<file path="src/rtl/puf_challenge_sequencer.sv">
// Purpose: initiator-side sequencer for the multi-bit PUF. It sweeps a challenge range,
//   evaluates each challenge N_EVAL times, majority-votes every response bit and streams
//   {resp_addr, resp_data, resp_unstable} out on a valid/ready port.
// Latency: N_EVAL*(SETTLE_CYCLES+3) cycles from PRST entry to resp_valid for each challenge.
// Backpressure: EMIT holds all resp_* outputs stable until resp_ready; the PUF is held in reset meanwhile.
// Ports:
//   clk, reset                 - clock, synchronous active-high reset
//   go, addr_first, addr_last  - sweep request and inclusive range (range may wrap)
//   puf_start/addr/reset       - drive the PUF; puf_out is its DATA_W-bit response
//   resp_valid/ready/data/addr - voted response stream; resp_unstable flags non-unanimous bits
//   busy, done                 - busy while not IDLE; done pulses once after the final handshake
module puf_challenge_sequencer #(
  parameter int ADDR_W        = 4,
  parameter int DATA_W        = 8,
  parameter int N_EVAL        = 5,
  parameter int SETTLE_CYCLES = 16
) (
  input  logic              clk,
  input  logic              reset,
  input  logic              go,
  input  logic [ADDR_W-1:0] addr_first,
  input  logic [ADDR_W-1:0] addr_last,
  output logic              puf_start,
  output logic [ADDR_W-1:0] puf_addr,
  output logic              puf_reset,
  input  logic [DATA_W-1:0] puf_out,
  output logic              resp_valid,
  input  logic              resp_ready,
  output logic [DATA_W-1:0] resp_data,
  output logic [ADDR_W-1:0] resp_addr,
  output logic [DATA_W-1:0] resp_unstable,
  output logic              busy,
  output logic              done
);

  localparam int CW = $clog2(N_EVAL + 1);
  localparam int SW = (SETTLE_CYCLES > 1) ? $clog2(SETTLE_CYCLES) : 1;

  localparam logic [CW-1:0]     N_FULL      = CW'(N_EVAL);
  localparam logic [CW-1:0]     N_LAST      = CW'(N_EVAL - 1);
  localparam logic [CW-1:0]     N_HALF      = CW'(N_EVAL / 2);
  localparam logic [CW-1:0]     CNT_ONE     = CW'(1);
  localparam logic [SW-1:0]     SETTLE_LOAD = SW'(SETTLE_CYCLES - 1);
  localparam logic [SW-1:0]     SETTLE_ONE  = SW'(1);
  localparam logic [ADDR_W-1:0] ADDR_ONE    = ADDR_W'(1);

  typedef enum logic [2:0] {
    S_IDLE, S_PRST, S_ARM, S_SETTLE, S_SAMPLE, S_EMIT
  } state_e;

  state_e                   state_q, state_d;
  logic [ADDR_W-1:0]        cur_q, cur_d;
  logic [ADDR_W-1:0]        last_q, last_d;
  logic [DATA_W-1:0][CW-1:0] cnt_q, cnt_d;
  logic [CW-1:0]            eval_q, eval_d;
  logic [SW-1:0]            settle_q, settle_d;
  logic                     done_q, done_d;

  // State register
  always_ff @(posedge clk) begin
    if (reset) begin
      state_q <= S_IDLE;
    end else begin
      state_q <= state_d;
    end
  end

  // Next-state logic
  always_comb begin
    state_d = state_q;
    unique case (state_q)
      S_IDLE:   if (go) state_d = S_PRST;
      S_PRST:   state_d = S_ARM;
      S_ARM:    state_d = S_SETTLE;
      S_SETTLE: if (settle_q == '0) state_d = S_SAMPLE;
      S_SAMPLE: state_d = (eval_q == N_LAST) ? S_EMIT : S_PRST;
      S_EMIT:   if (resp_ready) state_d = (cur_q == last_q) ? S_IDLE : S_PRST;
      default:  state_d = S_IDLE;
    endcase
  end

  // Moore outputs decoded from the state register only
  always_comb begin
    puf_reset  = 1'b1;
    puf_start  = 1'b0;
    resp_valid = 1'b0;
    busy       = 1'b1;
    unique case (state_q)
      S_IDLE:                      busy = 1'b0;
      S_PRST:                      ;
      S_ARM, S_SETTLE, S_SAMPLE: begin
        puf_reset = 1'b0;
        puf_start = 1'b1;
      end
      S_EMIT:                      resp_valid = 1'b1;
      default:                     busy = 1'b0;
    endcase
  end

  // Datapath next-state: range latch, vote counters, eval and settle counters
  always_comb begin
    cur_d    = cur_q;
    last_d   = last_q;
    cnt_d    = cnt_q;
    eval_d   = eval_q;
    settle_d = settle_q;
    done_d   = 1'b0;
    unique case (state_q)
      S_IDLE: begin
        if (go) begin
          cur_d  = addr_first;
          last_d = addr_last;
          cnt_d  = '0;
          eval_d = '0;
        end
      end
      S_ARM:    settle_d = SETTLE_LOAD;
      S_SETTLE: if (settle_q != '0) settle_d = settle_q - SETTLE_ONE;
      S_SAMPLE: begin
        for (int i = 0; i < DATA_W; i++) begin
          if (puf_out[i]) cnt_d[i] = cnt_q[i] + CNT_ONE;
        end
        eval_d = eval_q + CNT_ONE;
      end
      S_EMIT: begin
        if (resp_ready) begin
          cnt_d  = '0;
          eval_d = '0;
          // Range end compares against the latched last address, so a wrapped
          // range naturally rolls through 2^ADDR_W-1 to 0.
          if (cur_q == last_q) done_d = 1'b1;
          else                 cur_d  = cur_q + ADDR_ONE;
        end
      end
      default: ;
    endcase
  end

  always_ff @(posedge clk) begin
    if (reset) begin
      cur_q    <= '0;
      last_q   <= '0;
      cnt_q    <= '0;
      eval_q   <= '0;
      settle_q <= '0;
      done_q   <= 1'b0;
    end else begin
      cur_q    <= cur_d;
      last_q   <= last_d;
      cnt_q    <= cnt_d;
      eval_q   <= eval_d;
      settle_q <= settle_d;
      done_q   <= done_d;
    end
  end

  // Vote decode works purely from registered counts, so no input reaches an output.
  always_comb begin
    resp_data     = '0;
    resp_unstable = '0;
    for (int i = 0; i < DATA_W; i++) begin
      resp_data[i]     = (cnt_q[i] > N_HALF);
      resp_unstable[i] = (cnt_q[i] != '0) && (cnt_q[i] != N_FULL);
    end
  end

  assign puf_addr  = cur_q;
  assign resp_addr = cur_q;
  assign done      = done_q;

endmodule

</file>
<file path="config.mk">
export PLATFORM = ihp-sg13g2
export DESIGN_NAME = puf_challenge_sequencer
export DESIGN_NICKNAME = d
export VERILOG_FILES = /design/src/rtl/puf_challenge_sequencer.sv
export SDC_FILE = /design/constraint.sdc
export NUM_CORES = 1
export LEC_CHECK = 0
export BUFFER_PORTS_ARGS = -buffer_cell sg13g2_buf_2
export CORE_MARGIN = 22
export CORE_UTILIZATION = 47
export CTS_BUF_LIST = sg13g2_buf_16
export DETAILED_ROUTE_END_ITERATION = 6
export MAX_ROUTING_LAYER = Metal4
export PLACE_DENSITY = 0.7
export SETUP_SLACK_MARGIN = 0.2
export SLEW_MARGIN = 20
export SYNTH_ARGS = -nofsm -noshare
export SYNTH_HDL_FRONTEND = slang
export SYNTH_SLANG_ARGS = --single-unit
</file>
<file path="constraint.sdc">
create_clock -name clk -period 3 [get_ports clk]
set_input_delay 0.6 -clock clk [delete_from_list [all_inputs] [get_ports clk]]
set_output_delay 0.6 -clock clk [all_outputs]
set_load 0.005 [all_outputs]
</file>
Yosys cells after proc, flatten, opt, wreduce, memory -nomap -nowiden
Index checks and enable logic that the tools add are counted.

Add/subtract/negate cells: 11. $lt $le $gt $ge: 8. Eq/ne operators: 28. Muxes and demuxes: 31. Bitwise operators: 2. Reductions and logical operators: 38.

Operators by type and width (number): $pmux W24 S3 (1); $mux W24 (2); $mux W3 (14); $reduce_and A4 Y1 (9); $add A3 B1 Y3 const B (9); $reduce_bool A3 Y1 (9); $ne A2 B2 Y1 const B (13); $gt A3 B2 Y1 const B (8); $ne A3 B3 Y1 const B (8); $pmux W3 S6 (1); $mux W4 (4); $pmux W4 S2 (2); $eq A3 B3 Y1 const B (3); $pmux W3 S3 (1); $logic_and A1 B1 Y1 (8); $eq A3 B2 Y1 const B (2); $mux W1 (6); $reduce_and A3 Y1 (2); $reduce_or A3 Y1 (2); $reduce_or A5 Y1 (1); $add A4 B1 Y4 const B (1); $eq A4 B4 Y1 (1); $logic_not A4 Y1 (1); $reduce_and A2 Y1 (2); other kinds (6) (8).

Register bits after elaboration: 43. Output and inout port bits: 29. Logic and storage cells: 132.

Logic depth before layout (Yosys ltp)
Gate-level depths: netlist of run 1.

Word-level depth: 4. Gate-level depth with buffers: 7.

Worst setup path before layout of run 1
Ideal clock, no wire load.

Path kind: register to output. From: register state_q[0]. To: output port puf_start. Arrival time: 0.692 ns. Required time: 2.400 ns. Slack: 1.708 ns. Cell stages (with the launch flop): 7. Path buffers: 2. Cell sequence: dfrbpq_1 buf_8 nor2_2 nand2_2 buf_4 and2_1 inv_1.

Word-level cells in the longest chain between the ends: 3. Elaborated cells on any way between the ends: 5.

RTL lines: from (decl) (line 51) `state_e state_q, state_d;`; from (signal assigned) (line 64) `state_q <= state_d;`; $eq A3 B3 Y1 or $eq A3 B2 Y1 (tied branches) (line 88) `unique case (state_q)`; $reduce_or A3 Y1 * (line 88); $mux W1 * (line 88); to (decl) (line 23) `output logic puf_start,`.

Mark *: on every way between the ends. The rest lies on a longest branch, timed or not.

Final worst setup path of run 1
From: input port go. To: register cnt_q[22] in the netlist's numbering.

Word-level cells in the longest chain between the ends: 2.

RTL lines: from (decl) (line 20) `input logic go,`; $ne A2 B2 Y1 (no line); $reduce_and A4 Y1 (no line); to (signal assigned) (line 150) `cnt_q <= cnt_d;`; to (decl) (line 54) `logic [DATA_W-1:0][CW-1:0] cnt_q, cnt_d;`.

Every way passes these cells. A chain may end at the register's enable or synchronous reset.

==> out/qor.yml, run 1 <==
run_status:
  status: "completed"
clock_network:
  cts_hold_buf: 0
  cts_inserted_buffers: 9
  ctsHtreeMaxLevel: 3
  cts_tree: "built"
  clockBufferDepth: 2
  path_clk_slew_ns: 0.02
  cts_resized: 0
  cts_root_buffer: "buf_16"
  cts_setup_buffers: 0
  clk_latency_ns: 0.16
  cts_sinks: 43
floorplanning:
  die_area_sq_um: 20700
  die_h_um: 144
  io_pins: 49
  core_area_sq_um: 9770
  tap_cells: 0
  die_x_um: 144
  initial_core_util_pct: 47.9
  num_rows: 26
worst_hold_path:
  min_path_cells: 2
  hold_path_class: "reg2reg"
synthesis:
  ys_seq_elements: 43
  syn_area_sq_um: 4680
  synth_seq_area_share_pct: 45.0
  avgSynthCellArea_sq_um: 15.3
  yosysWarnings: 1
  syn_inst: 305
  synth_cell_type_count: 30
setup_path:
  cp.arrival_ns: 1.70
  rr_worst_depth: 7
  max_stage_delay_ns: 0.28
  crit_type: "in2reg"
  critical_path.cell_chain: "buf_2, inv_1, a21oi_1, o21ai_1, buf_1, buf_1, o21ai_1, a21oi_1"
  start_kind: "input pin"
  required_ns: 3.03
  slowest_stage: "o21ai_1"
  crit_family: "buffers and inverters"
  critPathMaxFanout: 8
  cp-end-kind: "flop"
  worstPathBufferInverterCount: 4
  cp.depth: 8
sta:
  slew_headroom_pct: 87.4
  drv_fanout: 0
  period_share_pct: 55.8
  fin_crit_ns: 1.67
  rsz0062_at_grt: "false"
  clock_skew_ns: 0.00199
  setup_viol_count_final: 0
  tightest_slew_ns: 0.316
  fin_tns_setup_ns: 0
  finalHoldViolations: 0
  slew_viol_final: 0
  max_freq_mhz: 598
  timing.hold.ws_ns: 0.310
pwr:
  power_leakage_nw: 277
  power_density_nw_per_um2: 281
  irDropWorstVdd_mv: 3.17
  pwr-share-comb_pct: 9.8
  switching_share_pct: 18.3
  clkPwrFrac_pct: 38.5
  p_seq_share_pct: 51.7
  switchingPower_w: 0.000295
  internal_power_w: 0.00132
detailed_routing:
  first_pass_iters: 4
  ant_nets: 0
  drc: 0
  drt-initial-drc-count: 117
  finalWirelength_mm: 8.46
  wire_per_inst_um: 20.7
  vias_per_cell: 5.46
  vias: 2234
global_routing:
  grt_pass1_wl_mm: 13.9
  grt_pass1_vias: 2290
  grt_max_degree: 9
  grt_util_all_layers_pct: 8.22
  antenna_found_initial: 0
  gr-total-overflow: 0
placement:
  place_congestion: 0.569
  dp_hpwl_mm: 6.56
  port_buffers: 48
flow_run:
  max_cap_violations: 0
layout:
  layout-drive-gt1-share_pct: 15.6
  layout.nets: 426
  antenna_cells: 0
  area_growth_pct: 22.9
## metal layers
layer	share of wire [%]	global-route usage, %	routed length [um]	vias to the layer above
Metal1	-	-	-	1244
Metal2	58	16.2	4900	967
Metal3	40	8.33	3420	23
Metal4	1.6	0.0465	133	0
Metal5	0	-	0	-
## power by group through the flow
stage	registers (W)	clock network [W]	logic [W]
2_1_floorplan	0.000834	0	0.000123
3_3_place_gp	0.000839	0	0.000156
3_5_place_dp	0.000839	0	0.000158
4_1_cts	0.000833	0.000638	0.000159
5_1_grt	0.000837	0.000657	0.000181
6_report	0.000834	0.000622	0.000158
## logic make-up (layout without fill, tap and decap cells)
family	after synthesis	in the layout	share of synthesized area, %
simple gates	121	121	24.1
compound gates	98	98	20.3
flops	43	43	45.0
buf+inv	29	91	6.36
xor+xnor	13	13	4.03
other cells	1	43	0.155
## worst paths after layout
kind	from	endpoint	slack, ns
worst max-delay path	go	cnt_q[22]$_SDFFE_PP0P_	1.33
worst min register to register	last_q[3]$_SDFFE_PP0P_	last_q[3]$_SDFFE_PP0P_	0.31
worst max register to register	state_q[0]$_SDFFE_PP0P_	cnt_q[22]$_SDFFE_PP0P_	1.51
worst min-delay path	last_q[3]$_SDFFE_PP0P_	last_q[3]$_SDFFE_PP0P_	0.31
## layout by cell type, fill, tap and decap left out, types with 3 or more instances in the layout
master    netlist  final
a21o_1         12     12
or2_1           3      3
tiehi           1     43
nand3_1         3      3
nand2b_1       17     17
nor2_1         25     25
o21ai_1        30     30
inv_1           9     14
buf_1           9     19
a21oi_1        52     52
nor3_1          5      5
nand3b_1       17     17
xnor2_1        13     13
buf_16          0      9
buf_2           1     48
a221oi_1        3      3
nand2_2         3      3
nor4_1          4      4
dfrbpq_1       43     43
nand2_1        14     14
and2_1         19     19
nand4_1         4      4
## stage by stage
| step | power, W | utilization [%] | setup slack [ns] | instance area, sq um | cells |
|---|---|---|---|---|---|
| final | 0.00161 | 58.9 | 1.33 | 5750 | 409 |
| after global routing | 0.00167 | 58.9 | 1.21 | 5750 | 409 |
| after CTS | 0.00163 | 58.9 | 1.32 | 5750 | 409 |
| after detailed placement | 0.000998 | 54.4 | 1.16 | 5310 | 395 |
| after global placement | 0.000994 | 54.4 | 1.22 | 5310 | 395 |
| after floorplan | 0.000957 | - | 1.71 | 4980 | 347 |
## synth_stat cells (all sizes together)
library cell	number	share of area, %
nor4	4	0.93
nand2	17	2.9
nand3	3	0.58
a21o	12	3.3
xnor2	13	4.0
nor3	6	1.3
nand2b	17	3.3
o21ai	30	5.8
a221oi	3	0.93
inv	10	1.2
nand4	4	0.93
a22oi	1	0.23
a21oi	52	10
nor2b	2	0.39
nand3b	17	4.6
tiehi	1	0.16
nor2	27	4.3
or2	3	0.58
and2	19	3.7
and3	1	0.27
buf	19	5.2
dfrbpq	43	45
or3	1	0.27
## cell type report
type                    count  area (sq um)
clock buffers               9           408
inverters                  10          56.2
tie cells                  43           312
multi-input cells         232          2270
flip-flops and latches     43          2110
clock inverters             5          27.2
fillers                   554          4020
repair buffers             67           573
## worst reg2reg max path, stage by stage (launching register included)
cell and delay (ns):
dfrbpq_1 0.21, buf_1 0.17, a21oi_1 0.06, o21ai_1 0.28
buf_1 0.23, buf_1 0.22, o21ai_1 0.11, a21oi_1 0.08
## sequential cells by signal, summed over array words and instances (netlist names)
register  count
state_q       3
last_q        4
done          1
cnt_q        24
settle_q      4
puf_addr      4
eval_q        3
No activity file was read; power rests on OpenSTA's default activity.
==> run 2: changes to the inputs <==
Settings changed: ABC_AREA set to 1, PLACE_DENSITY 0.7 to 0.73.
Clock period 3 ns to 1.5 ns, I/O delays scaled along.
==> out/qor.yml, run 2 <==
setup_path:
  critPathMaxFanout: 8  # unchanged
  cp-startpoint: "state_q[0]$_SDFFE_PP0P_"
  start_kind: "flop"
  rr_worst_depth: 10  # +3
  crit_type: "reg2reg"
  r2r_slack_ns: 0.28  # -1.23 ns
  required_ns: 1.53  # -1.50 ns
  cp.arrival_ns: 1.25  # -0.45 ns
  endpoint: "cnt_q[8]$_SDFFE_PP0P_"
  r2r-start: "state_q[0]$_SDFFE_PP0P_"
  r2r_end: "cnt_q[8]$_SDFFE_PP0P_"
  cp-end-kind: "flop"
detailed_routing:
  wire_per_inst_um: 18.5  # -10%
  drt-initial-drc-count: 110  # -6.0%
  vias: 2412  # +8.0%
  vias_per_cell: 5.18  # -5.2%
  first_pass_iters: 5  # +1
  ant_nets: 0  # unchanged
  drc: 0  # unchanged
  finalWirelength_mm: 8.64  # +2.1%
sta:
  drv_fanout: 0  # unchanged
  setup_viol_count_final: 0  # unchanged
  slew_headroom_pct: 91.8  # +4.4 points
  period_share_pct: 81.2
  clock_skew_ns: 0.00129  # -0.000700 ns
  fin_tns_setup_ns: 0  # unchanged
  finalHoldViolations: 0  # unchanged
  rsz0062_at_grt: "true"
  slew_viol_final: 0  # unchanged
  fin_crit_ns: 1.22
  tightest_slew_ns: 0.204  # -0.112 ns
  max_freq_mhz: 821
pwr:
  irDropWorstVdd_mv: 4.80  # +51%
  power_density_nw_per_um2: 761  # +170%
  power_leakage_nw: 268  # -3.1%
synthesis:
  synth_most_common_cell: "nand2_1"
  netlist.area_leader.share_pct: 44.4  # -0.67 points
  synth_compound_area_share_pct: 12.4  # -7.9 points
  avgSynthCellArea_sq_um: 13.4  # -13%
  synth_top_area_cell: "dfrbpq_1"
  synth_comb_area_leader: "simple AND/OR/NAND/NOR gates"
  muxShareOfSynthArea_pct: 0  # unchanged
  yosys.area_share.simple_pct: 33.8  # +9.7 points
  synth_xor_area_share_pct: 2.14  # -1.9 points
  synth_flop_cell: "dfrbpq_1"
  syn_inst: 355  # +16%
  yosysWarnings: 1  # unchanged
  ys_top_cells_by_area: "dfrbpq_1 (44%), nand2_1 (11%), nor2_1 (10%), a21oi_1 (8.2%), nand3_1 (4.0%)"
  synth_cell_type_count: 26  # -13%
  synth_seq_area_share_pct: 44.4  # -0.67 points
  synth_commonest_cells: "nand2_1 (72), nor2_1 (66), a21oi_1 (43), dfrbpq_1 (43), inv_1 (28)"
  ys_seq_elements: 43  # unchanged
  syn_area_sq_um: 4750  # +1.5%
floorplanning:
  die_x_um: 145  # +0.52%
  die_h_um: 145  # +0.52%
  tap_cells: 0  # unchanged
  core_area_sq_um: 9860  # +0.97%
  die_area_sq_um: 20900  # +1.0%
  initial_core_util_pct: 48.2  # +0.26 points
  io_pins: 49  # unchanged
  num_rows: 26  # unchanged
placement:
  place_area_sq_um: 5480  # +3.2%
  dp_hpwl_mm: 6.68  # +1.9%
  dpl.cell_count: 450  # +14%
  place_congestion: 0.613  # +7.6%
  port_buffers: 48  # unchanged
global_routing:
  grt_util_all_layers_pct: 7.91  # -0.31 points
  grt_pass1_vias: 2356  # +2.9%
  grt_pass1_wl_mm: 13.6  # -2.2%
  grt_max_degree: 9  # unchanged
  antenna_found_initial: 0  # unchanged
  gr-total-overflow: 0  # unchanged
layout:
  mostFrequentLayoutCell: "nand2_1"
  area_growth_pct: 25.7
  layout.cells.non_filler: 466  # +14%
  layout-drive-gt1-share_pct: 20.4  # +4.7 points
  layout.nets: 483  # +13%
  max_flop_register: "cnt_q"
  antenna_cells: 0  # unchanged
  largest_register_ffs: 24  # unchanged
  final_area_sq_um: 5970  # +3.8%
  final_cell_mix: "nand2_1 (71), nor2_1 (60), buf_2 (53)"
  final_util_pct: 60.5  # +1.6 points
flow_run:
  max_cap_violations: 0  # unchanged
worst_hold_path:
  min_from: "last_q[0]$_SDFFE_PP0P_"
  hold_path_class: "reg2reg"
clock_network:
  path_clk_slew_ns: 0.02  # about the same
  cts_inserted_buffers: 9  # unchanged
  cts_sinks: 43  # unchanged
  cts_root_buffer: "buf_16"
  ctsHtreeMaxLevel: 3  # unchanged
  cts_tree: "built"
  clockBufferDepth: 2  # unchanged
  clk_latency_ns: 0.16  # about the same
run_status:
  status: "completed"
-- run 2: what timing repair did --
action / 4_1_cts / 5_1_grt
pin swaps: 0 / 1
endpoints found under the setup margin: 16 / 25
setup buffers: 0 / 2
gates resized for setup: 3 / 9
hold buffers: 0 / 0
cloned: 0 / 0
-- run 2: worst min-delay path by stage --
stage / slack [ns] / depth (start not counted) / endpoint
floorplan: 0.27 / 2 / last_q[0]$_SDFFE_PP0P_
global placement: 0.28 / 2 / last_q[0]$_SDFFE_PP0P_
detailed placement: 0.29 / 2 / last_q[3]$_SDFFE_PP0P_
CTS: 0.28 / 2 / puf_addr[1]$_SDFFE_PP0P_
global route: 0.29 / 2 / puf_addr[1]$_SDFFE_PP0P_
finish: 0.30 / 2 / last_q[0]$_SDFFE_PP0P_
-- run 2: power breakdown --
group,switching (W),internal (W)
Sequential,0.000158,0.00185
Combinational,0.000796,0.000488
Clock,0.000373,0.000881
-- run 2: layout make-up --
cell class | count | area, sq um
clock buffers | 9 | 408
multi-input cells | 266 | 2320
inverters | 32 | 203
tie cells | 43 | 312
fillers | 573 | 3890
repair buffers | 68 | 590
flip-flops and latches | 43 | 2110
clock inverters | 5 | 27.2
-- run 2: logic make-up after synthesis --
logic type,count (synthesis)
simple gates,195
flops,43
compound gates,64
buf+inv,45
other cells,1
xor+xnor,7
-- run 2: worst max-delay path: stages, from the launching register on --
cell and delay (ns):
dfrbpq_1 0.24, nand2_2 0.09, nor2_2 0.12, inv_4 0.07, nand2_1 0.05, nand2_2 0.07
buf_2 0.14, buf_1 0.11, nor3_2 0.07, nor2_1 0.05, nor2_1 0.07
-- run 2: through the flow --
stage / total power, W / hold WS (ns) / setup WS (ns)
after floorplan: 0.00291 / 0.274 / 0.388
after global placement: 0.00323 / 0.285 / 0.249
after detailed placement: 0.00326 / 0.289 / 0.194
after CTS: 0.00454 / 0.280 / 0.194
after global routing: 0.00477 / 0.287 / 0.183
final: 0.00454 / 0.296 / 0.282
-- run 2: routing by layer --
layer / track usage [%] / routed length (um) / vias to the layer above
Metal1: - / - / 1348
Metal3: 8.26 / 3510 / 36
Metal4: 0 / 119 / 0
Metal5: - / 0 / -
Metal2: 15.4 / 5010 / 1028
==> run 3: changes to the inputs <==
Settings changed: ABC_AREA 1 to 0.
Clock period 1.5 ns to 1.1 ns, I/O delays scaled along.
==> out/qor.yml, run 3 (synthesis results as in run 1) <==
floorplanning:
  die_area_sq_um: 20700  # -1.0%
  num_rows: 26  # unchanged
  io_pins: 49  # unchanged
  core_area_sq_um: 9770  # -0.96%
  die_x_um: 144  # -0.52%
  tap_cells: 0  # unchanged
  initial_core_util_pct: 47.9  # -0.26 points
  die_h_um: 144  # -0.52%
placement:
  dpl_worst_slack_ns: -0.0244  # -0.218 ns
  place_area_sq_um: 5490  # about the same
  port_buffers: 48  # unchanged
  dp_hpwl_mm: 6.69  # about the same
  place_congestion: 0.577  # -5.9%
setup_path:
  r2r_slack_ns: 0.09  # -0.20 ns
  slowest_stage: "dfrbpq_2"
  start_kind: "flop"
  max_stage_delay_ns: 0.21  # -0.03 ns
  rr_worst_depth: 7  # -3
  crit_type: "reg2out"
  r2r_end: "state_q[2]$_SDFFE_PP0P_"
  required_ns: 0.88  # -0.65 ns
  critical_path.cell_chain: "inv_4, buf_1, nand2_2, and2_1, inv_1, buf_2"
  cp-end-kind: "output port"
  r2r-start: "state_q[0]$_SDFFE_PP0P_"
  crit_family: "buffers and inverters"
  critPathMaxFanout: 6  # -2
  cp.arrival_ns: 0.79  # -0.46 ns
  worstPathBufferInverterCount: 4  # +1
sta:
  drv_fanout: 0  # unchanged
  tightest_slew_ns: 0.197  # -0.00697 ns
  fin_crit_ns: 1.01
  slew_headroom_pct: 92.1  # +0.28 points
  rsz0062_at_grt: "true"
  finalHoldViolations: 0  # unchanged
  setup_viol_count_final: 0  # unchanged
  slew_viol_final: 0  # unchanged
  max_freq_mhz: 987
  period_share_pct: 92.1
  setup_ws_ns: 0.0867  # -0.195 ns
  clock_skew_ns: 0.00363  # +0.00234 ns
layout:
  layout.nets: 466  # -3.5%
  final_cell_mix: "buf_2 (52), a21oi_1 (47), tiehi (43)"
  mostFrequentLayoutCell: "buf_2"
  max_flop_register: "cnt_q"
  largest_register_ffs: 24  # unchanged
  final_area_sq_um: 6480  # +8.6%
  antenna_cells: 0  # unchanged
  layout-drive-gt1-share_pct: 28.2  # +7.8 points
  area_growth_pct: 38.6
global_routing:
  grt_pass1_vias: 2469  # +4.8%
  grt_max_degree: 9  # unchanged
  grt_pass1_wl_mm: 14.6  # +7.5%
  antenna_found_initial: 0  # unchanged
  gr-total-overflow: 0  # unchanged
  grt_util_all_layers_pct: 8.63  # +0.72 points
clock_network:
  cts_hold_buf: 0  # unchanged
  path_clk_slew_ns: 0.02  # about the same
  cts_root_buffer: "buf_16"
  cts_inserted_buffers: 9  # unchanged
  cts_tree: "built"
  clockBufferDepth: 2  # unchanged
  ctsHtreeMaxLevel: 3  # unchanged
  clk_latency_ns: 0.16  # about the same
  cts_sinks: 43  # unchanged
flow_run:
  max_cap_violations: 0  # unchanged
worst_hold_path:
  min_path_cells: 3  # +1
  min_from: "addr_last[3]"
  hold_end: "last_q[3]$_SDFFE_PP0P_"
  hold_path_class: "in2reg"
detailed_routing:
  drc: 0  # unchanged
  vias_per_cell: 5.51  # +6.4%
  finalWirelength_mm: 9.51  # +10%
  ant_nets: 0  # unchanged
  first_pass_iters: 4  # -1
  drt-initial-drc-count: 144  # +31%
  wire_per_inst_um: 21.1  # +14%
  vias: 2483  # +2.9%
pwr:
  power_density_nw_per_um2: 721  # -5.2%
  power_leakage_nw: 249  # -7.3%
  irDropWorstVdd_mv: 9.82  # +100%
run_status:
  status: "completed"
run 3: layout make-up:
cell class                 instances  area (sq um)
clock buffer                       9           408
clock inverter                     7          38.1
fill                             493          3280
inverter                          10          65.3
multi-input combinational        232          2360
sequential                        43          2140
tie                               43           312
timing repair buffer             107          1150
run 3: how the worst max path moves through the flow:
stage	startpoint	to	cells after the start
6_report	state_q[2]$_SDFFE_PP0P_	puf_start	6
3_5_place_dp	go	cnt_q[15]$_SDFFE_PP0P_	8
2_1_floorplan	puf_addr[0]$_SDFFE_PP0P_	puf_addr[2]$_SDFFE_PP0P_	5
5_1_grt	state_q[2]$_SDFFE_PP0P_	puf_start	6
4_1_cts	state_q[2]$_SDFFE_PP0P_	busy	4
3_3_place_gp	go	cnt_q[15]$_SDFFE_PP0P_	8
run 3: report_power, final:
group / total [W] / switching [W] / internal [W]
registers: 0.00228 / 0.0000483 / 0.00223
clock network: 0.00172 / 0.000513 / 0.00121
logic: 0.000674 / 0.000324 / 0.000350
total: 0.00467 / 0.000886 / 0.00379
run 3: what timing repair did:
action / 4_1_cts / 5_1_grt
setup endpoints to repair: 42 / 54
gates resized for setup: 27 / 33
pin swaps: 18 / 22
setup buffers: 13 / 15
endpoints found under the hold margin: 0 / 0
run 3: worst register-to-register path, delay by kind of cell (launching register included):
family                 cells  stage delay, ns
AND/OR/NAND/NOR            4            0.42
AO/OA/AOI/OAI              1            0.10
flip-flops                 1            0.20
buffers and inverters      2            0.16
run 3: metal layers:
layer	part of all wire [%]	global-route usage (%)	wire, um	up-vias
Metal5	0	-	0	-
Metal1	-	-	-	1329
Metal2	59	17.4	5590	1087
Metal4	4.1	0	392	0
Metal3	37	8.52	3530	67
run 3: per-stage QoR:
stage / utilization (%) / instances / total power (W) / hold slack [ns] / TNS, ns
finish: 66.4 / 451 / 0.00467 / 0.227 / 0
global route: 66.4 / 451 / 0.00482 / 0.217 / 0
CTS: 63.4 / 436 / 0.00460 / 0.221 / 0
detailed placement: 56.2 / 407 / 0.00279 / 0.307 / -0.109
global placement: 56.2 / 407 / 0.00278 / 0.296 / 0
floorplan: - / 347 / 0.00261 / 0.286 / 0
